This design was run with modified .lib files in place of the original ASAP7 PDK's. Gate delays, capacitances and power were changed (see the excerpt below), so these are not the results of the original ASAP7. The PDK's .lef, .gds and wire RC files are unchanged.

<file path="src/rtl/muldiv_sequencer.sv">
// rtl/muldiv_sequencer.sv - iterative MULT/MULTU/DIV/DIVU sequencer with HI/LO registers
// Radix-2 shift-add multiply and restoring divide on magnitudes, followed by one sign-fix cycle.
module muldiv_sequencer #(
  parameter int WIDTH = 32
) (
  input  logic             clk,
  input  logic             rst_n,
  input  logic             start,
  input  logic [1:0]       op,
  input  logic [WIDTH-1:0] a,
  input  logic [WIDTH-1:0] b,
  input  logic             flush,
  input  logic             hi_we,
  input  logic             lo_we,
  input  logic [WIDTH-1:0] wdata,
  output logic             busy,
  output logic             done,
  output logic [WIDTH-1:0] hi,
  output logic [WIDTH-1:0] lo
);

  localparam int CW = $clog2(WIDTH);

  typedef enum logic [1:0] {S_IDLE, S_CALC, S_SIGN} state_t;

  state_t             r_state;
  state_t             w_next;
  logic               w_launch;
  logic               w_commit;
  logic [CW-1:0]      r_cnt;
  logic [2*WIDTH-1:0] r_acc;
  logic [WIDTH-1:0]   r_opd;
  logic [WIDTH-1:0]   r_araw;
  logic               r_is_div;
  logic               r_dz;
  logic               r_neg_q;
  logic               r_neg_r;
  logic [WIDTH-1:0]   r_hi;
  logic [WIDTH-1:0]   r_lo;
  logic               r_done;

  always_ff @(posedge clk or negedge rst_n) begin
    if (!rst_n) r_state <= S_IDLE;
    else        r_state <= w_next;
  end

  always_comb begin
    w_next   = r_state;
    w_launch = 1'b0;
    w_commit = 1'b0;
    case (r_state)
      S_IDLE: if (start) begin
        w_next   = S_CALC;
        w_launch = !flush;
      end
      S_CALC: if (r_cnt == CW'(WIDTH - 1)) w_next = S_SIGN;
      S_SIGN: begin
        w_next   = S_IDLE;
        w_commit = !flush;
      end
      default: w_next = S_IDLE;
    endcase
    if (flush) w_next = S_IDLE;
  end

  logic             w_signed;
  logic [WIDTH-1:0] w_abs_a;
  logic [WIDTH-1:0] w_abs_b;
  assign w_signed = ~op[0];
  assign w_abs_a  = (w_signed && a[WIDTH-1]) ? -a : a;
  assign w_abs_b  = (w_signed && b[WIDTH-1]) ? -b : b;

  // Accumulator layout: multiply {partial product, multiplier}; divide {remainder, dividend}.
  logic [WIDTH:0]     w_madd;
  logic [WIDTH:0]     w_dshift;
  logic [WIDTH:0]     w_dsub;
  logic [2*WIDTH-1:0] w_acc_next;
  assign w_madd   = {1'b0, r_acc[2*WIDTH-1:WIDTH]} + (r_acc[0] ? {1'b0, r_opd} : '0);
  assign w_dshift = {r_acc[2*WIDTH-1:WIDTH], r_acc[WIDTH-1]};
  assign w_dsub   = w_dshift - {1'b0, r_opd};
  assign w_acc_next = !r_is_div ? {w_madd, r_acc[WIDTH-1:1]} :
                      w_dsub[WIDTH] ? {w_dshift[WIDTH-1:0], r_acc[WIDTH-2:0], 1'b0} :
                                      {w_dsub[WIDTH-1:0], r_acc[WIDTH-2:0], 1'b1};

  logic [2*WIDTH-1:0] w_prod;
  logic [WIDTH-1:0]   w_quo_mag;
  logic [WIDTH-1:0]   w_rem_mag;
  logic [WIDTH-1:0]   w_quo;
  logic [WIDTH-1:0]   w_rem;
  assign w_prod    = r_neg_q ? -r_acc : r_acc;
  assign w_quo_mag = r_acc[WIDTH-1:0];
  assign w_rem_mag = r_acc[2*WIDTH-1:WIDTH];
  assign w_quo     = r_neg_q ? -w_quo_mag : w_quo_mag;
  assign w_rem     = r_neg_r ? -w_rem_mag : w_rem_mag;

  always_ff @(posedge clk or negedge rst_n) begin
    if (!rst_n) begin
      r_cnt    <= '0;
      r_acc    <= '0;
      r_opd    <= '0;
      r_araw   <= '0;
      r_is_div <= 1'b0;
      r_dz     <= 1'b0;
      r_neg_q  <= 1'b0;
      r_neg_r  <= 1'b0;
      r_hi     <= '0;
      r_lo     <= '0;
      r_done   <= 1'b0;
    end else begin
      r_done <= w_commit;
      if (w_launch) begin
        r_cnt    <= '0;
        r_acc    <= {{WIDTH{1'b0}}, (op[1] ? w_abs_a : w_abs_b)};
        r_opd    <= op[1] ? w_abs_b : w_abs_a;
        r_araw   <= a;
        r_is_div <= op[1];
        r_dz     <= op[1] && (b == '0);
        r_neg_q  <= w_signed && (a[WIDTH-1] ^ b[WIDTH-1]);
        r_neg_r  <= w_signed && a[WIDTH-1];
      end else if (r_state == S_CALC) begin
        r_cnt <= r_cnt + 1'b1;
        r_acc <= w_acc_next;
      end
      // A concurrent MTHI/MTLO lands now; a launched op overwrites it at commit.
      if (w_commit) begin
        if (!r_is_div)  {r_hi, r_lo} <= w_prod;
        else if (r_dz)  {r_hi, r_lo} <= {r_araw, {WIDTH{1'b1}}};
        else            {r_hi, r_lo} <= {w_rem, w_quo};
      end else if (r_state == S_IDLE && !flush) begin
        if (hi_we) r_hi <= wdata;
        if (lo_we) r_lo <= wdata;
      end
    end
  end

  assign busy = (r_state != S_IDLE);
  assign done = r_done;
  assign hi   = r_hi;
  assign lo   = r_lo;

endmodule

</file>
<file path="config.mk">
export PLATFORM = asap7
export DESIGN_NAME = muldiv_sequencer
export DESIGN_NICKNAME = d
export VERILOG_FILES = /design/src/rtl/muldiv_sequencer.sv
export SDC_FILE = /design/constraint.sdc
export NUM_CORES = 1
export LEC_CHECK = 0
export BUFFER_PORTS_ARGS = -buffer_cell BUFx2_ASAP7_75t_R
export CORE_MARGIN = 2
export CORE_UTILIZATION = 50
export CORNER = TC
export CTS_CLUSTER_SIZE = 10
export DETAILED_ROUTE_END_ITERATION = 16
export GPL_TIMING_DRIVEN = 0
export PLACE_DENSITY = 0.7
export SYNTH_ARGS = -nofsm -noshare
export SYNTH_HDL_FRONTEND = slang
export SYNTH_SLANG_ARGS = --single-unit
export TC_NLDM_LIB_FILES = /design/modified/asap7sc7p5t_AO_RVT_TT_nldm_211120.lib /design/modified/asap7sc7p5t_INVBUF_RVT_TT_nldm_220122.lib /design/modified/asap7sc7p5t_OA_RVT_TT_nldm_211120.lib /design/modified/asap7sc7p5t_SIMPLE_RVT_TT_nldm_211120.lib /design/modified/asap7sc7p5t_SEQ_RVT_TT_nldm_220123.lib
</file>
<file path="constraint.sdc">
# times in ps, capacitances in fF
create_clock -name clk -period 1170 [get_ports clk]
set_clock_uncertainty 15 [all_clocks]
set_input_delay 292.5 -clock clk [delete_from_list [all_inputs] [get_ports clk]]
set_output_delay 292.5 -clock clk [all_outputs]
set_load 2 [all_outputs]
</file>
<file path="asap7_excerpts/config.mk">
# Some lines of asap7/config.mk
# The design's config.mk overrides what is set with ?=.
export DONT_USE_CELLS          = *x1p*_ASAP7* *xp*_ASAP7*
export DONT_USE_CELLS          += SDF* ICG*
export IO_PLACER_H             ?= M4
export IO_PLACER_V             ?= M5
export PLACE_DENSITY ?= 0.60
export MIN_ROUTING_LAYER       ?= M2
export MIN_CLK_ROUTING_LAYER   ?= M4
export MAX_ROUTING_LAYER       ?= M7
</file>
<file path="asap7_excerpts/tech.lef">
# Some lines of asap7/lef/asap7_tech_1x_201209.lef
LAYER M1
  TYPE ROUTING ;
  DIRECTION VERTICAL ;
  PITCH 0.036 ;
  WIDTH 0.018 ;
END M1
LAYER M2
  TYPE ROUTING ;
  DIRECTION HORIZONTAL ;
  WIDTH 0.018 ;
  PITCH 0.045 0.036 ;
END M2
LAYER M3
  TYPE ROUTING ;
  DIRECTION VERTICAL ;
  PITCH 0.036 ;
  WIDTH 0.018 ;
END M3
LAYER M4
  TYPE ROUTING ;
  DIRECTION HORIZONTAL ;
  PITCH 0.048 ;
  WIDTH 0.024 ;
END M4
LAYER M5
  TYPE ROUTING ;
  DIRECTION VERTICAL ;
  PITCH 0.048 ;
  WIDTH 0.024 ;
END M5
LAYER M6
  TYPE ROUTING ;
  DIRECTION HORIZONTAL ;
  PITCH 0.064 ;
  WIDTH 0.032 ;
END M6
LAYER M7
  TYPE ROUTING ;
  DIRECTION VERTICAL ;
  PITCH 0.064 ;
  WIDTH 0.032 ;
  TYPE ROUTING ;
  DIRECTION VERTICAL ;
END M7
# Some lines of asap7/lef/asap7sc7p5t_28_R_1x_220121a.lef
SITE asap7sc7p5t
  CLASS CORE ;
  SIZE 0.054 BY 0.270 ;
END asap7sc7p5t
</file>
<file path="asap7_excerpts/setRC.tcl">
# Some lines of asap7/setRC.tcl
# Resistance in kohm and capacitance in fF, per um of wire. Final timing uses extracted values instead.
set_layer_rc -layer M2 -resistance 4.62311E-02 -capacitance 1.84542E-01
set_layer_rc -layer M3 -resistance 3.63251E-02 -capacitance 1.53955E-01
set_layer_rc -layer M4 -resistance 2.03083E-02 -capacitance 1.89434E-01
set_layer_rc -layer M5 -resistance 1.93005E-02 -capacitance 1.71593E-01
set_layer_rc -layer M6 -resistance 1.18619E-02 -capacitance 1.76146E-01
set_layer_rc -layer M7 -resistance 1.25311E-02 -capacitance 1.47030E-01
set_wire_rc -signal -resistance 3.23151E-02 -capacitance 1.73323E-01
set_wire_rc -clock -resistance 5.13971E-02 -capacitance 1.44549E-01
</file>
<file path="asap7_excerpts/modified/cells.lib">
/* Modified .lib (not the original ASAP7 values) */
/* An excerpt, not the whole library; the values are the modified ones that the flow read. Cells:
   for some kinds of gate, the type with the most total area after synthesis (run 1). It also covers
   part of the worst setup path after synthesis (run 1). Some of that path's arcs have their delay
   table, with only the index points near the path's slews and loads. Of an arc's conditions, only
   those that set its delay on the path are kept. Further tables are examples, with their first few
   index points only. Units and nominal conditions, the same in each file, are given once. Other
   cells, attributes and tables are omitted. */
/* /design/modified/asap7sc7p5t_AO_RVT_TT_nldm_211120.lib (modified) */
library (asap7sc7p5t_AO_RVT_TT_nldm_211120) {
  delay_model : table_lookup;
  capacitive_load_unit (1,ff);
  leakage_power_unit : "1pW";
  time_unit : "1ps";
  voltage_unit : "1V";
  nom_voltage : 0.7;
  lu_table_template (delay_template_7x7_x1) {
    variable_1 : input_net_transition;
    variable_2 : total_output_net_capacitance;
  }
  power_lut_template (power_template_7x7_x1) {
    variable_1 : input_transition_time;
    variable_2 : total_output_net_capacitance;
  }
  cell (AO21x1_ASAP7_75t_R) {
    area : 0.08748;
    leakage_power () {
      value : 94.6397;
    }
    pin (Y) {
      direction : output;
      function : "(A1 * A2) + (B)";
      internal_power () {
        related_pin : "B";
        when : "(!A1 * !A2)";
        rise_power (power_template_7x7_x1) {
          index_1 ("5, 10, 20");
          index_2 ("0.72, 1.44");
          values ( \
            "0.145544, 0.151381", \
            "0.139553, 0.145061", \
            "0.133684, 0.138326" \
          );
        }
      }
    }
    pin (A1) {
      direction : input;
      capacitance : 0.572706;
      rise_capacitance : 0.572706;
      fall_capacitance : 0.563903;
    }
    pin (A2) {
      direction : input;
      capacitance : 0.587121;
      rise_capacitance : 0.587121;
      fall_capacitance : 0.586698;
    }
    pin (B) {
      direction : input;
      capacitance : 0.587859;
      rise_capacitance : 0.581445;
      fall_capacitance : 0.587859;
    }
  }
  cell (AO221x1_ASAP7_75t_R) {
    area : 0.1458;
    pin (Y) {
      direction : output;
      function : "(A1 * A2) + (B1 * B2) + (C)";
      timing () {
        related_pin : "C";
        timing_sense : positive_unate;
        timing_type : combinational;
        when : "(A1 * !A2 * !B1 * !B2)";
        cell_rise (delay_template_7x7_x1) {
          index_1 ("10, 20, 40");
          index_2 ("0.72, 1.44, 2.88");
          values ( \
            "16.0221, 18.6828, 23.5739", \
            "18.7784, 21.4255, 26.3139", \
            "23.3816, 26.0766, 31.0097" \
          );
        }
      }
    }
    pin (A1) {
      direction : input;
      capacitance : 0.486067;
      rise_capacitance : 0.478869;
      fall_capacitance : 0.486067;
    }
    pin (A2) {
      direction : input;
      capacitance : 0.450734;
      rise_capacitance : 0.448454;
      fall_capacitance : 0.450734;
    }
    pin (B1) {
      direction : input;
      capacitance : 0.533371;
      rise_capacitance : 0.533174;
      fall_capacitance : 0.533371;
    }
    pin (B2) {
      direction : input;
      capacitance : 0.499503;
      rise_capacitance : 0.499503;
      fall_capacitance : 0.493787;
    }
    pin (C) {
      direction : input;
      capacitance : 0.496108;
      rise_capacitance : 0.48951;
      fall_capacitance : 0.496108;
    }
  }
}
/* /design/modified/asap7sc7p5t_INVBUF_RVT_TT_nldm_220122.lib (modified) */
library (asap7sc7p5t_INVBUF_RVT_TT_nldm_211120) {
  lu_table_template (delay_template_7x7_x1) {
    variable_1 : input_net_transition;
    variable_2 : total_output_net_capacitance;
  }
  cell (BUFx2_ASAP7_75t_R) {
    area : 0.0729;
    leakage_power () {
      value : 83.2199;
    }
    pin (Y) {
      direction : output;
      function : "A";
      timing () {
        related_pin : "A";
        timing_sense : positive_unate;
        timing_type : combinational;
        cell_fall (delay_template_7x7_x1) {
          index_1 ("5, 10, 20, 40");
          index_2 ("1.44, 2.88, 5.76, 11.52");
          values ( \
            "20.5006, 23.8846, 29.7264, 40.4692", \
            "22.3713, 25.7794, 31.6218, 42.3651", \
            "26.4561, 29.7692, 35.5372, 46.3938", \
            "33.6011, 37.098, 42.9633, 53.75" \
          );
        }
      }
    }
    pin (A) {
      direction : input;
      capacitance : 0.395366;
      rise_capacitance : 0.395366;
      fall_capacitance : 0.39533;
    }
  }
  cell (INVx1_ASAP7_75t_R) {
    area : 0.04374;
    leakage_power () {
      value : 29.1605;
    }
    pin (Y) {
      direction : output;
      function : "!A";
      timing () {
        related_pin : "A";
        timing_sense : negative_unate;
        timing_type : combinational;
        cell_rise (delay_template_7x7_x1) {
          index_1 ("5, 10, 20");
          index_2 ("0.72, 1.44");
          values ( \
            "8.91022, 12.6952", \
            "11.2222, 14.9845", \
            "14.9552, 19.6965" \
          );
        }
      }
    }
    pin (A) {
      direction : input;
      capacitance : 0.51454;
      rise_capacitance : 0.51454;
      fall_capacitance : 0.514307;
    }
  }
}
/* /design/modified/asap7sc7p5t_OA_RVT_TT_nldm_211120.lib (modified) */
library (asap7sc7p5t_OA_RVT_TT_nldm_211120) {
  lu_table_template (delay_template_7x7_x1) {
    variable_1 : input_net_transition;
    variable_2 : total_output_net_capacitance;
  }
  cell (OA211x2_ASAP7_75t_R) {
    area : 0.11664;
    leakage_power () {
      value : 131.51;
    }
    pin (Y) {
      direction : output;
      function : "(A1 * B * C) + (A2 * B * C)";
    }
    pin (A1) {
      direction : input;
      capacitance : 0.419759;
      rise_capacitance : 0.415486;
      fall_capacitance : 0.419759;
    }
    pin (A2) {
      direction : input;
      capacitance : 0.444541;
      rise_capacitance : 0.44432;
      fall_capacitance : 0.444541;
    }
    pin (B) {
      direction : input;
      capacitance : 0.338678;
      rise_capacitance : 0.338678;
      fall_capacitance : 0.333292;
    }
    pin (C) {
      direction : input;
      capacitance : 0.34783;
      rise_capacitance : 0.34783;
      fall_capacitance : 0.340436;
    }
  }
  cell (OA21x2_ASAP7_75t_R) {
    area : 0.10206;
    pin (Y) {
      direction : output;
      function : "(A1 * B) + (A2 * B)";
      timing () {
        related_pin : "B";
        timing_sense : positive_unate;
        timing_type : combinational;
        when : "(A1 * !A2)";
        cell_rise (delay_template_7x7_x1) {
          index_1 ("5, 10, 20");
          index_2 ("1.44, 2.88, 5.76");
          values ( \
            "23.7542, 27.7628, 34.7162", \
            "25.0085, 29.0154, 35.9837", \
            "27.5033, 31.5037, 38.4595" \
          );
        }
      }
    }
    pin (A1) {
      direction : input;
      capacitance : 0.477028;
      rise_capacitance : 0.470545;
      fall_capacitance : 0.477028;
    }
    pin (A2) {
      direction : input;
      capacitance : 0.503006;
      rise_capacitance : 0.502175;
      fall_capacitance : 0.503006;
    }
    pin (B) {
      direction : input;
      capacitance : 0.492482;
      rise_capacitance : 0.492482;
      fall_capacitance : 0.485995;
    }
  }
}
/* /design/modified/asap7sc7p5t_SIMPLE_RVT_TT_nldm_211120.lib (modified) */
library (asap7sc7p5t_SIMPLE_RVT_TT_nldm_211120) {
  lu_table_template (delay_template_7x7_x1) {
    variable_1 : input_net_transition;
    variable_2 : total_output_net_capacitance;
  }
  power_lut_template (power_template_7x7_x1) {
    variable_1 : input_transition_time;
    variable_2 : total_output_net_capacitance;
  }
  cell (AND2x2_ASAP7_75t_R) {
    area : 0.08748;
    leakage_power () {
      value : 95.863;
    }
    pin (Y) {
      direction : output;
      function : "(A * B)";
    }
    pin (A) {
      direction : input;
      capacitance : 0.473659;
      rise_capacitance : 0.473659;
      fall_capacitance : 0.460701;
    }
    pin (B) {
      direction : input;
      capacitance : 0.515796;
      rise_capacitance : 0.515504;
      fall_capacitance : 0.515796;
    }
  }
  cell (AND3x1_ASAP7_75t_R) {
    area : 0.08748;
    pin (Y) {
      direction : output;
      function : "(A * B * C)";
      timing () {
        related_pin : "C";
        timing_sense : positive_unate;
        timing_type : combinational;
        cell_rise (delay_template_7x7_x1) {
          index_1 ("5, 10");
          index_2 ("0.72, 1.44");
          values ( \
            "25.8648, 30.0258", \
            "26.9557, 31.1096" \
          );
        }
      }
    }
    pin (A) {
      direction : input;
      capacitance : 0.57796;
      rise_capacitance : 0.57732;
      fall_capacitance : 0.57796;
    }
    pin (B) {
      direction : input;
      capacitance : 0.541955;
      rise_capacitance : 0.541955;
      fall_capacitance : 0.530279;
    }
    pin (C) {
      direction : input;
      capacitance : 0.541244;
      rise_capacitance : 0.541244;
      fall_capacitance : 0.528491;
    }
  }
  cell (MAJx2_ASAP7_75t_R) {
    area : 0.13122;
    leakage_power () {
      value : 155.346;
    }
    pin (Y) {
      direction : output;
      function : "(A * B) + (A * C) + (B * C)";
      timing () {
        related_pin : "A";
        timing_sense : positive_unate;
        timing_type : combinational;
        cell_rise (delay_template_7x7_x1) {
          index_1 ("5, 10");
          index_2 ("1.44, 2.88, 5.76");
          values ( \
            "25.5136, 30.0409, 37.7279", \
            "27.2504, 31.7687, 39.4553" \
          );
        }
      }
    }
    pin (A) {
      direction : input;
      capacitance : 0.418333;
      rise_capacitance : 0.418078;
      fall_capacitance : 0.418333;
    }
    pin (B) {
      direction : input;
      capacitance : 0.789397;
      rise_capacitance : 0.783139;
      fall_capacitance : 0.789397;
    }
    pin (C) {
      direction : input;
      capacitance : 0.671307;
      rise_capacitance : 0.671307;
      fall_capacitance : 0.670725;
    }
  }
  cell (NAND2x1_ASAP7_75t_R) {
    area : 0.08748;
    leakage_power () {
      value : 75.7255;
    }
    pin (Y) {
      direction : output;
      function : "(!A) + (!B)";
      timing () {
        related_pin : "B";
        timing_sense : negative_unate;
        timing_type : combinational;
        cell_rise (delay_template_7x7_x1) {
          index_1 ("10, 20");
          index_2 ("0.72, 1.44, 2.88");
          values ( \
            "9.6539, 12.5102, 18.0902", \
            "12.643, 15.9409, 21.5189" \
          );
        }
      }
    }
    pin (A) {
      direction : input;
      capacitance : 0.821852;
      rise_capacitance : 0.821852;
      fall_capacitance : 0.791796;
    }
    pin (B) {
      direction : input;
      capacitance : 0.821975;
      rise_capacitance : 0.82074;
      fall_capacitance : 0.821975;
    }
  }
  cell (NOR2x1_ASAP7_75t_R) {
    area : 0.08748;
    leakage_power () {
      value : 63.1884;
    }
    pin (Y) {
      direction : output;
      function : "(!A * !B)";
      timing () {
        related_pin : "A";
        timing_sense : negative_unate;
        timing_type : combinational;
        cell_rise (delay_template_7x7_x1) {
          index_1 ("5, 10, 20");
          index_2 ("0.72, 1.44, 2.88");
          values ( \
            "12.2499, 15.953, 23.2483", \
            "14.2345, 17.9669, 25.3", \
            "17.3855, 21.5386, 28.9111" \
          );
        }
      }
    }
    pin (A) {
      direction : input;
      capacitance : 0.730993;
      rise_capacitance : 0.703532;
      fall_capacitance : 0.730993;
    }
    pin (B) {
      direction : input;
      capacitance : 0.742541;
      rise_capacitance : 0.742541;
      fall_capacitance : 0.740738;
    }
  }
  cell (OR3x1_ASAP7_75t_R) {
    area : 0.08748;
    leakage_power () {
      value : 72.1141;
    }
    pin (Y) {
      direction : output;
      function : "(A) + (B) + (C)";
    }
    pin (A) {
      direction : input;
      capacitance : 0.455462;
      rise_capacitance : 0.455462;
      fall_capacitance : 0.453847;
    }
    pin (B) {
      direction : input;
      capacitance : 0.425858;
      rise_capacitance : 0.417142;
      fall_capacitance : 0.425858;
    }
    pin (C) {
      direction : input;
      capacitance : 0.426078;
      rise_capacitance : 0.416549;
      fall_capacitance : 0.426078;
    }
  }
  cell (OR5x1_ASAP7_75t_R) {
    area : 0.11664;
    pin (Y) {
      direction : output;
      function : "(A) + (B) + (C) + (D) + (E)";
      timing () {
        related_pin : "B";
        timing_sense : positive_unate;
        timing_type : combinational;
        cell_fall (delay_template_7x7_x1) {
          index_1 ("5, 10, 20, 40");
          index_2 ("1.44, 2.88, 5.76");
          values ( \
            "36.2939, 42.1834, 51.7974", \
            "37.1695, 43.0341, 52.6591", \
            "38.8922, 44.7629, 54.379", \
            "42.396, 48.2618, 57.8736" \
          );
        }
      }
    }
    pin (A) {
      direction : input;
      capacitance : 0.397829;
      rise_capacitance : 0.397829;
      fall_capacitance : 0.396779;
    }
    pin (B) {
      direction : input;
      capacitance : 0.361644;
      rise_capacitance : 0.35278;
      fall_capacitance : 0.361644;
    }
    pin (C) {
      direction : input;
      capacitance : 0.360365;
      rise_capacitance : 0.351247;
      fall_capacitance : 0.360365;
    }
    pin (D) {
      direction : input;
      capacitance : 0.36085;
      rise_capacitance : 0.351922;
      fall_capacitance : 0.36085;
    }
    pin (E) {
      direction : input;
      capacitance : 0.389577;
      rise_capacitance : 0.380002;
      fall_capacitance : 0.389577;
    }
  }
  cell (TIEHIx1_ASAP7_75t_R) {
    area : 0.04374;
    leakage_power () {
      value : 0.806686;
    }
    pin (H) {
      direction : output;
      function : "1";
    }
  }
  cell (XNOR2x2_ASAP7_75t_R) {
    area : 0.16038;
    leakage_power () {
      value : 132.461;
    }
    pin (Y) {
      direction : output;
      function : "(A * B) + (!A * !B)";
      timing () {
        related_pin : "B";
        timing_sense : positive_unate;
        timing_type : combinational;
        when : "A";
        cell_rise (delay_template_7x7_x1) {
          index_1 ("10, 20");
          index_2 ("1.44, 2.88");
          values ( \
            "22.4267, 25.9714", \
            "25.5361, 29.0615" \
          );
        }
      }
      internal_power () {
        related_pin : "B";
        when : "!A";
        rise_power (power_template_7x7_x1) {
          index_1 ("5, 10");
          index_2 ("1.44, 2.88, 5.76");
          values ( \
            "0.558248, 0.567183, 0.575963", \
            "0.553734, 0.562299, 0.570758" \
          );
        }
      }
    }
    pin (A) {
      direction : input;
      capacitance : 0.661405;
      rise_capacitance : 0.658507;
      fall_capacitance : 0.661405;
    }
    pin (B) {
      direction : input;
      capacitance : 0.639437;
      rise_capacitance : 0.639437;
      fall_capacitance : 0.568324;
    }
  }
}
/* /design/modified/asap7sc7p5t_SEQ_RVT_TT_nldm_220123.lib (modified) */
library (asap7sc7p5t_SEQ_RVT_TT_nldm_220123) {
  lu_table_template (delay_template_7x7) {
    variable_1 : input_net_transition;
    variable_2 : total_output_net_capacitance;
  }
  power_lut_template (passive_power_template_7x1) {
    variable_1 : input_transition_time;
  }
  cell (DFFASRHQNx1_ASAP7_75t_R) {
    area : 0.37908;
    leakage_power () {
      value : 178.904;
    }
    pin (QN) {
      direction : output;
      function : "IQN";
      timing () {
        related_pin : "CLK";
        timing_sense : non_unate;
        timing_type : rising_edge;
        cell_rise (delay_template_7x7) {
          index_1 ("5, 10");
          index_2 ("0.72, 1.44");
          values ( \
            "40.0031, 44.0486", \
            "41.3483, 45.3926" \
          );
        }
      }
    }
    pin (CLK) {
      direction : input;
      capacitance : 0.430496;
      rise_capacitance : 0.430496;
      fall_capacitance : 0.428819;
      internal_power () {
        when : "(!D * !RESETN * !SETN * !QN)";
        rise_power (passive_power_template_7x1) {
          index_1 ("5, 10, 20");
          values ( \
            "0.285705, 0.282596, 0.277374" \
          );
        }
      }
    }
    pin (D) {
      direction : input;
      capacitance : 0.522361;
      rise_capacitance : 0.522361;
      fall_capacitance : 0.519642;
    }
    pin (RESETN) {
      direction : input;
      capacitance : 0.688005;
      rise_capacitance : 0.688005;
      fall_capacitance : 0.685711;
    }
    pin (SETN) {
      direction : input;
      capacitance : 1.00389;
      rise_capacitance : 1.00183;
      fall_capacitance : 1.00389;
    }
    ff (IQN,IQNN) {
      clear : "!SETN";
      clocked_on : "CLK";
      next_state : "!D";
      preset : "!RESETN";
    }
  }
}
</file>
The following results are with the modified .lib, not the original.
== After elaboration in Yosys (flattened, before gate mapping) ==
Cells that the tools add are included.
Storage, ports and cells
  register bits: 204
  output and inout bits: 66
  word-level logic and storage cells: 74
Operators by class
  $add $sub $neg: 8
  eq/ne operators: 5
  mux-type cells: 31
  bitwise gates (word level): 2
  reductions and logical operators: 16
Operators by type and width (count)
  $mux 32: 17
  $mux 64: 5
  $neg 32->32: 4
  $neg 64->64: 1
  $add 32x32->33: 1
  $sub 33x32->33: 1
  $logic_not 32->1: 1
  $mux 5: 2
  $reduce_bool 2->1: 5
  $mux 2: 3
  $ne 3x3->1 const B: 2
  $reduce_and 2->1: 3
  $add 5x1->5 const B: 1
  $eq 5x5->1 const B: 1
  $logic_and 1x1->1: 5
  $pmux 2 s2: 1
  $mux 1: 3
  $eq 2x1->1 const B: 1
  $eq 2x2->1 const B: 1
  $logic_not 2->1: 1
  $logic_not 1->1: 1
  $not 1->1: 1
  $xor 1x1->1: 1

== Logic depth before layout (Yosys ltp) ==
Gate-level depths: netlist (run 1).
  depth after elaboration: 5
  mapped depth: 18

== Worst setup path before layout (run 1) ==
OpenSTA, ideal clock, no wires.
  path kind: input-to-reg
  start: input a[0]
  end: register r_acc[26]
  library setup time: 14.8 ps
  arrival time: 643.4 ps
  setup slack: 496.8 ps
  stages on the path: 12
  buffers on the path: 2
  cells stage by stage: BUFx2 > OR5x1 > OR5x1 > OR5x1 > BUFx2 > OR5x1 > OR3x1 > NAND2x1 > XNOR2x2 > AND3x1 > AO221x1 > OA21x2
On the way
  longest elaborated chain between the ends: 4
Ends and longest elaborated chain
  from (decl): RTL line 10  | input logic [WIDTH-1:0] a,
  $neg 32->32: RTL line 70  | assign w_abs_a = (w_signed && a[WIDTH-1]) ? -a : a;
  $mux 32: RTL line 70
  $mux 32: RTL line 113  | r_acc <= {{WIDTH{1'b0}}, (op[1] ? w_abs_a : w_abs_b)};
  $mux 64: RTL line 111  | if (w_launch) begin
  to (signal assigned): RTL line 113
  to (signal assigned): RTL line 122  | r_acc <= w_acc_next;
  to (decl): RTL line 31  | logic [2*WIDTH-1:0] r_acc;
No other way between the ends.
A chain may end at the register's enable or synchronous reset.

== Worst setup path in the final report (run 1) ==
  start: register r_acc[0]
  end: register r_acc[61]
On the way
  longest elaborated chain between the ends: 5
Ends and longest elaborated chain
  $mux 32: RTL line 78  | assign w_madd = {1'b0, r_acc[2*WIDTH-1:WIDTH]} + (r_acc[0] ? {1'b0, r_opd} : '0);
  $add 32x32->33: RTL line 78
  $mux 64: RTL line 81  | assign w_acc_next = !r_is_div ? {w_madd, r_acc[WIDTH-1:1]} :
  $mux 64: RTL line 120  | end else if (r_state == S_CALC) begin
  $mux 64: RTL line 111
No other way between the ends. The select of a mux whose other input is x is not followed.

== Cells and area after synthesis (run 1), for the excerpt's cell types ==
Cells by type
  DFFASRHQNx1: count 204, area 77.332 um2
  XNOR2x2: count 212, area 34.001 um2
  AO21x1: count 303, area 26.506 um2
  BUFx2: count 206, area 15.017 um2
  NOR2x1: count 162, area 14.172 um2
  AND2x2: count 152, area 13.297 um2
  NAND2x1: count 152, area 13.297 um2
  OA211x2: count 110, area 12.830 um2
  OA21x2: count 115, area 11.737 um2
  OR3x1: count 97, area 8.486 um2
  INVx1: count 179, area 7.829 um2
  AND3x1: count 82, area 7.173 um2
  AO221x1: count 43, area 6.269 um2
  MAJx2: count 37, area 4.855 um2
  OR5x1: count 8, area 0.933 um2
  TIEHIx1: count 1, area 0.044 um2
  other types (31): count 437, area 55.652 um2
  total: count 2500, area 309.431 um2

== Worst setup path after synthesis (run 1), arc by arc ==
OpenSTA, ideal clock, no wires.
Launch
  path kind: input-to-reg
  input arrival: 292.5 ps
Arcs
  BUFx2: arc A to Y, edge in and out fall to fall, input slew 0.0 ps, load 3.69 fF, arc delay 23.6 ps, output arrival 316.1 ps
  OR5x1: arc B to Y, edge in and out fall to fall, input slew 18.8 ps, load 1.85 fF, arc delay 40.3 ps, output arrival 356.5 ps
  OR5x1: arc E to Y, edge in and out fall to fall, input slew 19.8 ps, load 2.98 fF, arc delay 49.1 ps, output arrival 405.6 ps
  OR5x1: arc D to Y, edge in and out fall to fall, input slew 26.1 ps, load 0.40 fF, arc delay 38.0 ps, output arrival 443.6 ps
  BUFx2: arc A to Y, edge in and out fall to fall, input slew 11.1 ps, load 3.60 fF, arc delay 27.7 ps, output arrival 471.2 ps
  OR5x1: arc D to Y, edge in and out fall to fall, input slew 18.5 ps, load 3.10 fF, arc delay 48.8 ps, output arrival 520.0 ps
  OR3x1: arc C to Y, edge in and out fall to fall, input slew 26.7 ps, load 0.82 fF, arc delay 26.7 ps, output arrival 546.7 ps
  NAND2x1: arc B to Y, edge in and out fall to rise, input slew 10.4 ps, load 0.64 fF, arc delay 9.4 ps, output arrival 556.1 ps
  XNOR2x2: arc B to Y, edge in and out rise to rise, input slew 17.0 ps, load 0.97 fF, arc delay 23.4 ps, output arrival 579.6 ps
  AND3x1: arc C to Y, edge in and out rise to rise, input slew 10.0 ps, load 0.49 fF, arc delay 25.6 ps, output arrival 605.2 ps
  AO221x1: arc C to Y, edge in and out rise to rise, input slew 12.5 ps, load 0.49 fF, arc delay 15.9 ps, output arrival 621.1 ps
  OA21x2: arc B to Y, edge in and out rise to rise, input slew 9.6 ps, load 0.52 fF, arc delay 22.4 ps, output arrival 643.4 ps
At the end point
  arrival time: 643.4 ps
  data required time: 1140.2 ps
  setup slack: 496.8 ps

The following results are with the modified .lib, not the original.
==> results of run 1 <==
[layout make-up]
| cell class | instances | area, sq um | share of cell area (%) |
|---|---|---|---|
| sequential | 204 | 77.3 | 22.5 |
| multi-input combinational | 1894 | 208 | 60.3 |
| buffer | 222 | 16.7 | 4.84 |
| inverter | 179 | 7.83 | 2.27 |
| clock inverter | 1 | 0.0875 | 0.0254 |
| clock buffer | 26 | 7.68 | 2.23 |
| tap | 182 | 5.31 | 1.54 |
| timing repair buffer | 168 | 12.8 | 3.72 |
| tie | 204 | 8.92 | 2.59 |
[per-stage QoR]
step	instance area [sq um]	instances	hold slack (ps)
after floorplan	318	2703	27.2
after global placement	336	3051	28.7
after detailed placement	336	3053	29.5
after CTS	344	3080	29.4
after global routing	344	3080	30.7
final	344	3080	30.0
[worst paths after layout]
| path | slack (ps) | to |
|---|---|---|
| worst max register to register | 394 | r_acc[61] |
| worst min register to register | 30 | hi[14] |
| worst max-delay path | 394 | r_acc[61] |
| max in group asynchronous | 769 | lo[3] |
| worst min-delay path | 30 | hi[14] |
| min in group asynchronous | 187 | r_acc[58] |
[cell families (layout without fill, tap and decap cells)]
kind of cell               Yosys count  after routing  synth area share (%)
AOI/OAI and AO/OA                  781            781                  27.8
xor gates and xnor gates           275            275                  14.3
adders and majority gates           39             39                  1.70
buffers and inverters              401            596                  7.92
DFF                                204            204                  25.0
other                                1            204                0.0141
and+or+nand+nor                    799            799                  23.3
[sequential cells by signal, indices dropped and copies added, names as in the netlist]
| register | flops |
|---|---|
| r_dz | 1 |
| done | 1 |
| r_araw | 32 |
| r_neg_r | 1 |
| r_neg_q | 1 |
| r_is_div | 1 |
| r_opd | 32 |
| r_cnt | 5 |
| lo | 32 |
| r_state | 2 |
| hi | 32 |
| r_acc | 64 |
[routing by layer]
| layer | GRT usage, % | vias to the layer above | share of wire [%] |
|---|---|---|---|
| M6 | 0.206 | 0 | 0.24 |
| M5 | 3.43 | 14 | 4.0 |
| M7 | 0 | - | 0 |
| M2 | 33.4 | 14855 | 33 |
| M4 | 5.47 | 353 | 17 |
| M3 | 28.0 | 2846 | 46 |
| M1 | - | 9264 | - |
[placed cells by master, fill, tap and decap left out, drive strengths merged, types with 31 or more instances in the layout]
cell type / instances
AND2: 152
AND3: 83
AND4: 40
AO21: 303
AO221: 43
AO32: 46
BUF: 416
DFFASRHQN: 204
INV: 180
MAJ: 37
NAND2: 152
NOR2: 162
OA21: 115
OA211: 110
OA22: 31
OAI21: 47
OR2: 68
OR3: 97
TIEHI: 204
XNOR2: 214
XOR2: 61
[power by group through the flow]
stage | combinational (mW) | sequential (mW) | clock (mW)
3_3_place_gp | 1.23 | 0.295 | 0
3_5_place_dp | 1.24 | 0.294 | 0
5_1_grt | 1.29 | 0.294 | 0.320
4_1_cts | 1.24 | 0.291 | 0.312
2_1_floorplan | 1.06 | 0.288 | 0
6_report | 1.26 | 0.292 | 0.313
[worst max-delay path, delay by kind of cell, from the launching register on]
kind	cells	cell delay, ps
buf+inv	7	325
compound gates	7	231
flops	1	56
simple gates	2	54
fa+ha+maj	1	35
xor+xnor	1	22
==> flow_metrics.tcl, run 1 <==
set metrics [dict create \
    status "finished, final reports clean" \
    post_drt_via_cell_ratio 8.87 \
    clock_latency_ps 101 \
    area_growth_pct 11.2 \
    r2r_start "r_acc[0]" \
    cp_slowest_cell "DFFASRHQNx1" \
    drt_wl_total_um 10400 \
    htree_num_levels 1 \
    overflow 0 \
    synth_seq_cells 204 \
    hold_viol 0 \
    netSwitchingPower_mw 0.646 \
    critPathKind "flop to flop" \
    post-route-util_pct 56.5 \
    wl_m2_um 3400 \
    wl_m4_um 1830 \
    path_cells "BUFx2 -> BUFx2 -> BUFx2 -> BUFx2 -> BUFx2 -> OR3x1 -> BUFx2 -> FAx1 -> INVx1 -> OA31x2 -> AND4x1 -> OA221x2 -> OAI22x1 -> AOI211x1 -> OAI21x1 -> AO221x1 -> XOR2x2 -> AO221x1" \
    power_leakage_nw 175 \
    worst-r2r-cell-count 18 \
    tightest_slew_ps 198 \
    yosys.area.top_type "DFFASRHQNx1" \
    netlist_instances 2500 \
    syn_area_sq_um 309 \
    slowest_delay_ps 56 \
    combPwrFrac_pct 67.6 \
    fin_ws_ps 394 \
    period_share_pct 66.3 \
    grtUsageTotal_pct 14.4 \
    io_pins 170 \
    design.die.area_sq_um 834 \
    hold_buffers 0 \
    m3_length_um 4770 \
    pwr_density_cell_mw_per_mm2 5420 \
    yosysTopAreaCellShare_pct 25.0 \
    cts_setup_buffers 0 \
    chipHeight_um 28.9 \
    fin_nets 3003 \
    post-place-ws_ps 413 \
    cp-end-kind "flop" \
    root_buffer "BUFx8" \
    grt_pass1_vias 23228 \
    drt-wirelength-per-cell_um 3.39 \
    core-area_sq_um 609 \
    die_x_um 28.9 \
    numPortBuffers 166 \
    p_int_mw 1.22 \
    rsz0062_at_grt "no" \
    min_path_type "flop to flop" \
    yosys_most_used_dff "DFFASRHQNx1" \
    total_power_mw 1.87 \
    cap_violations 0 \
    startpoint_type "flop" \
    vias 27332 \
    maxSlewHeadroom_pct 38.2 \
    grt_max_degree 79 \
    clock_tree.buffer_depth 3 \
    final-max-slew-violation-count 0 \
    synthesis.area_per_instance_sq_um 0.124 \
    pwr-share-clk_pct 16.8 \
    vdd_drop_max_uv 2160 \
    synth_cell_type_count 47 \
    power_frac_seq_pct 15.6 \
    initial_core_util_pct 50.8 \
    setup_viol 0 \
    max_freq_ghz 1.29 \
    cts.clk_slew.worst_paths_ps 13 \
    diodes 0 \
    cpMostUsedCell "BUFx2" \
    synth_common_cells "303 x AO21x1, 212 x XNOR2x2, 206 x BUFx2" \
    dp_hpwl_um 8340 \
    finalCriticalPeriod_ps 776 \
    cp-startpoint "r_acc[0]" \
    rows 91 \
    cts_tree "built" \
    dr.pass1.iters 6 \
    cts_sinks 204 \
    fill_cells 3424 \
    ant_nets 0 \
    drtIter0Drc 781 \
    layout-drive-gt1-share_pct 42.6 \
    min_from "hi[14]" \
    worstPathRequired_ps 1234 \
    cp.arrival_ps 841 \
    synth_seq_area_share_pct 25.0 \
    grt_pass1_wl_um 14700 \
    synth.most_common_cell "AO21x1" \
    drc_errors 0 \
    cts-resized-gates 0 \
    crit_fanout 10 \
    setup_tns_ps 0 \
    synth_area_leaders "DFFASRHQNx1 25%, XNOR2x2 11%, AO21x1 8.6%" \
    swShare_pct 34.6 \
    gp_congestion 0.666 \
    yosysWarnings 1 \
    min_path_cells 1 \
    async_flop_share_pct 100 \
    numCtsBuffers 24 \
]
(Power assumes the default switching activity.)
==> run 2: changes to the inputs <==
--- a/config.mk
+++ b/config.mk
@@ -12,7 +12,7 @@
 export CTS_CLUSTER_SIZE = 10
 export DETAILED_ROUTE_END_ITERATION = 16
 export GPL_TIMING_DRIVEN = 0
-export PLACE_DENSITY = 0.7
+export PLACE_DENSITY = 0.73
 export SYNTH_ARGS = -nofsm -noshare
 export SYNTH_HDL_FRONTEND = slang
 export SYNTH_SLANG_ARGS = --single-unit
==> constraint.sdc (replaced) <==
# times in ps, capacitances in fF
create_clock -name clk -period 690 [get_ports clk]
set_clock_uncertainty 15 [all_clocks]
set_input_delay 172.5 -clock clk [delete_from_list [all_inputs] [get_ports clk]]
set_output_delay 172.5 -clock clk [all_outputs]
set_load 2 [all_outputs]
The following results are with the modified .lib, not the original.
==> run 2 against run 1 <==
Sequential share of layout area is essentially flat. Sequential power grew 70%. Clock-buffer cell count is the same. Global-route usage is essentially flat. Final area is essentially flat. Worst hold slack lost 0.24 ps. First-iteration DRC count grew 4.6%. Register-to-register slack lost 370 ps. Non-clock buffer count shrank 1. Critical path depth shrank 2. Die area is the same. Power grew 69%.
==> flow_metrics.tcl, run 2 (same netlist as run 1, synthesis figures left out) <==
set metrics [dict create \
    status "finished, final reports clean" \
    power_leakage_nw 175 \
    hold_buffers 0 \
    largest_register_ff_count 64 \
    cap_violations 0 \
    path_cells "BUFx3 -> BUFx3 -> BUFx3 -> OR3x1 -> BUFx2 -> FAx1 -> INVx1 -> OA31x2 -> AND4x1 -> OA221x2 -> OAI22x1 -> AOI211x1 -> OAI21x1 -> AO221x1 -> XOR2x2 -> AO221x1" \
    initial_core_util_pct 50.8 \
    fin_cells 3079 \
    p_int_mw 2.07 \
    startpoint_type "flop" \
    final_common_cell "BUFx2" \
    cp_slowest_cell "DFFASRHQNx1" \
    area_growth_pct 11.3 \
    netSwitchingPower_mw 1.09 \
    setup_tns_ps 0 \
    clock_latency_ps 100 \
    post_drt_via_cell_ratio 8.99 \
    grt_pass1_vias 23525 \
    crit_fanout 28 \
    placed_cells 3054 \
    post-route-util_pct 56.6 \
    chipHeight_um 28.9 \
    vdd_drop_max_uv 3160 \
    vias 27667 \
    grt_max_degree 73 \
    worstPathRequired_ps 755 \
    hold_viol 0 \
    dp_hpwl_um 8390 \
    tightest_slew_ps 176 \
    swShare_pct 34.5 \
    slowest_delay_ps 56 \
    fin_nets 3002 \
    final-max-slew-violation-count 0 \
    ant_nets 0 \
    layout_common_cells "366 x BUFx2, 303 x AO21x1, 212 x XNOR2x2" \
    power_frac_seq_pct 15.7 \
    design.die.area_sq_um 834 \
    min_path_type "flop to flop" \
    combPwrFrac_pct 67.5 \
    pwr-share-clk_pct 16.9 \
    cp.arrival_ps 731 \
    cp-end-kind "flop" \
    cts_sinks 204 \
    drtIter0Drc 817 \
    regMostFlops "r_acc" \
    rsz0062_at_grt "no" \
    overflow 0 \
    drc_errors 0 \
    die_x_um 28.9 \
    diodes 0 \
    drt_wl_total_um 10400 \
    setup_viol 0 \
    pwr_density_cell_mw_per_mm2 9170 \
    numPortBuffers 166 \
    layout-drive-gt1-share_pct 42.6 \
    htree_num_levels 1 \
    core-area_sq_um 609 \
    period_share_pct 96.4 \
    dr.pass1.iters 5 \
    maxSlewHeadroom_pct 45.1 \
    io_pins 170 \
    crit_family "compound AO/OA/AOI/OAI gates" \
    grtUsageTotal_pct 14.4 \
    drt-wirelength-per-cell_um 3.39 \
    rows 91 \
    fill_cells 3283 \
    fin_ws_ps 24.9 \
    gp_congestion 0.675 \
    root_buffer "BUFx8" \
    path_buf_inv 5 \
    numCtsBuffers 24 \
    cts.clk_slew.worst_paths_ps 12 \
    finalCriticalPeriod_ps 665 \
    post-place-ws_ps -75.4 \
    max_freq_ghz 1.50 \
    grt_pass1_wl_um 14700 \
    clock_tree.buffer_depth 3 \
    cpMostUsedCell "BUFx3" \
    place_area_sq_um 337 \
    cts_tree "built" \
    final_area_sq_um 344 \
    critPathKind "flop to flop" \
]
-- run 2: cell count changes in the layout (fill, tap and decap cells not counted) --
cell     delta
BUFx2       -5
BUFx16f     +1
BUFx3       +3
-- run 2: final timing paths --
path | startpoint | to | slack (ps) | cells after the start
worst max-delay path | r_acc[0] | r_acc[61] | 25 | 16
worst min-delay path | hi[12] | hi[12] | 30 | 1
worst max register to register | r_acc[0] | r_acc[61] | 25 | 16
worst min register to register | hi[12] | hi[12] | 30 | 1
max in group asynchronous | rst_n | lo[9] | 413 | 3
min in group asynchronous | rst_n | r_acc[56] | 64 | 1
-- run 2: layout make-up --
type	instances	area, sq um	share of cell area [%]
Inverter	179	7.83	2.27
Sequential cell	204	77.3	22.5
Clock inverter	1	0.0875	0.0254
Tap cell	182	5.31	1.54
Timing Repair Buffer	169	13.1	3.81
Multi-Input combinational cell	1894	208	60.3
Tie cell	204	8.92	2.59
Clock buffer	26	7.68	2.23
Buffer	220	16.6	4.81
-- run 2: layer usage --
metal	GRT usage, %	routed length, um	part of all wire (%)
M6	0	10	0.096
M2	32.4	3180	30
M7	0	3	0.029
M4	6.48	2010	19
M5	3.53	420	4.0
M3	28.2	4820	46
-- run 2: repair_timing --
item | 4_1_cts | 5_1_grt
setup buffers | 0 | 0
endpoints found under the setup margin | 13 | 0
gates resized for setup | 3 | 0
-- run 2: power groups by stage --
stage	Clock (mW)	Combinational, mW	Sequential, mW
global placement	0	2.08	0.500
CTS	0.531	2.10	0.494
global route	0.545	2.19	0.499
detailed placement	0	2.10	0.499
floorplan	0	1.80	0.488
finish	0.533	2.13	0.495
-- run 2: stage by stage --
stage	hold slack, ps	power, mW
2_1_floorplan	27.2	2.29
3_3_place_gp	28.8	2.58
3_5_place_dp	29.7	2.60
4_1_cts	29.5	3.13
5_1_grt	30.9	3.23
6_report	29.8	3.16
==> run 3: changes to the inputs <==
--- a/config.mk
+++ b/config.mk
@@ -13,6 +13,8 @@
 export DETAILED_ROUTE_END_ITERATION = 16
 export GPL_TIMING_DRIVEN = 0
 export PLACE_DENSITY = 0.73
+export REMOVE_ABC_BUFFERS = 1
+export SLEW_MARGIN = 20
 export SYNTH_ARGS = -nofsm -noshare
 export SYNTH_HDL_FRONTEND = slang
 export SYNTH_SLANG_ARGS = --single-unit
The following results are with the modified .lib, not the original.
==> run 3 against run 2 <==
Utilization fell by 1.2 points. Routed wire length fell by 18%. First-iteration DRC count fell by 12%. Worst setup slack improved by 85 ps. Global-route usage fell by 2.5 points. Flip-flop and latch count did not move. Clock power fell by 1%. Critical path depth did not move. Via count fell by 9.0%. Largest power group unchanged.
==> flow_metrics.tcl, run 3 (same netlist as run 1, synthesis figures left out) <==
set metrics [dict create \
    post_drt_via_cell_ratio 8.67 \
    startpoint_type "flop" \
    critPathKind "flop to flop" \
    setup_tns_ps 0 \
    layout_common_cells "303 x AO21x1, 212 x XNOR2x2, 204 x DFFASRHQNx1, 204 x TIEHIx1, 174 x INVx1" \
    cp.arrival_ps 649 \
    slowest_delay_ps 59 \
    r2r_start "r_opd[0]" \
    hold_buffers 0 \
    wl_m2_um 2870 \
    drt_wl_total_um 8610 \
    min_path_type "flop to flop" \
    min_to "hi[20]" \
    grt_pass1_vias 21884 \
    cts-resized-gates 0 \
    netSwitchingPower_mw 1.03 \
    core-area_sq_um 609 \
    cpMostUsedCell "BUFx6f" \
    cts.clk_slew.worst_paths_ps 13 \
    design.die.area_sq_um 834 \
    pwr_density_cell_mw_per_mm2 9050 \
    cp-end-kind "flop" \
    diodes 0 \
    vdd_drop_max_uv 4160 \
    final_area_sq_um 337 \
    period_share_pct 84.1 \
    clock_tree.buffer_depth 3 \
    grtUsageTotal_pct 11.9 \
    maxSlewHeadroom_pct 22.8 \
    initial_core_util_pct 50.8 \
    tightest_slew_ps 247 \
    reg2reg_to "r_acc[37]" \
    rsz0062_at_grt "no" \
    min_path_cells 1 \
    post-route-util_pct 55.4 \
    drc_errors 0 \
    power_frac_seq_pct 20.5 \
    placed_cells 2877 \
    total_power_mw 3.05 \
    reg2reg_slack_ps 110 \
    numPortBuffers 169 \
    htree_num_levels 1 \
    power_leakage_nw 174 \
    min_from "hi[20]" \
    regMostFlops "r_acc" \
    io_pins 170 \
    max_freq_ghz 1.72 \
    fin_cells 2903 \
    worstPathRequired_ps 758 \
    swShare_pct 33.7 \
    fin_ws_ps 110 \
    crit_fanout 11 \
    worst-r2r-cell-count 16 \
    grt_pass1_wl_um 12700 \
    vias 25172 \
    dr.pass1.iters 4 \
    overflow 0 \
    gp_congestion 0.602 \
    hold_viol 0 \
    setup_viol 0 \
    drt-wirelength-per-cell_um 2.97 \
    chipHeight_um 28.9 \
    crit_family "compound AO/OA/AOI/OAI gates" \
    clock_latency_ps 100 \
    post-place-ws_ps 59.1 \
    ant_nets 0 \
    place_area_sq_um 329 \
    cts_setup_buffers 0 \
    path_cells "INVx1 -> AND2x2 -> FAx1 -> MAJx2 -> OA211x2 -> OA21x2 -> OA211x2 -> OA211x2 -> AOI211x1 -> BUFx6f -> BUFx6f -> BUFx6f -> BUFx6f -> AND2x2 -> OR3x1 -> AO32x1" \
    cts_tree "built" \
    area_growth_pct 8.97 \
    die_x_um 28.9 \
    cp-startpoint "r_opd[0]" \
    path_buf_inv 5 \
    p_int_mw 2.02 \
    numCtsBuffers 24 \
    pwr-share-clk_pct 17.3 \
    status "finished, final reports clean" \
    final-max-slew-violation-count 0 \
    drtIter0Drc 722 \
    layout-drive-gt1-share_pct 39.0 \
    cap_violations 0 \
    fin_nets 2827 \
    largest_register_ff_count 64 \
    holdWs_ps 29.3 \
    combPwrFrac_pct 62.3 \
    finalCriticalPeriod_ps 580 \
    cp_slowest_cell "DFFASRHQNx1" \
    m3_length_um 4310 \
    final_common_cell "AO21x1" \
    rows 91 \
    cts_sinks 204 \
    grt_max_degree 71 \
    root_buffer "BUFx8" \
    wl_m4_um 1140 \
    dp_hpwl_um 6640 \
]
-- run 3: changes by cell type in the layout (fill, tap and decap cells not counted), sizes merged --
| cell | previous run | this run |
|---|---|---|
| BUF | 415 | 239 |
-- run 3: how the worst max path moves through the flow --
stage / end / slack (ps) / cells after the start
2_1_floorplan: hi[11] / -198 / 6
3_3_place_gp: hi[18] / -575 / 6
3_5_place_dp: r_opd[25] / 59 / 5
4_1_cts: r_acc[37] / 118 / 16
5_1_grt: r_acc[37] / 93 / 16
6_report: r_acc[37] / 110 / 16
-- run 3: layout make-up --
cell class | instances | area (sq um)
Clock buffer | 25 | 7.58
Clock inverter | 1 | 0.102
Fill cell | 3101 | 272
Inverter | 179 | 7.95
Multi-Input combinational cell | 1894 | 208
Sequential cell | 204 | 77.3
Tap cell | 182 | 5.31
Tie cell | 204 | 8.92
Timing Repair Buffer | 214 | 22.4
-- run 3: power by group through the flow --
| stage | Sequential (mW) | Combinational (mW) | Clock [mW] |
|---|---|---|---|
| floorplan | 0.603 | 1.58 | 0 |
| global placement | 0.651 | 1.80 | 0 |
| detailed placement | 0.626 | 1.88 | 0 |
| CTS | 0.621 | 1.88 | 0.527 |
| global route | 0.633 | 1.96 | 0.540 |
| finish | 0.625 | 1.90 | 0.527 |
-- run 3: layer usage --
layer	up-vias	global-route usage, %	share of wire, %
M3	2032	25.0	50
M7	-	0	0
M4	205	3.02	13
M1	8911	-	-
M6	0	0	0.012
M5	2	2.55	3.4
M2	14022	26.9	33
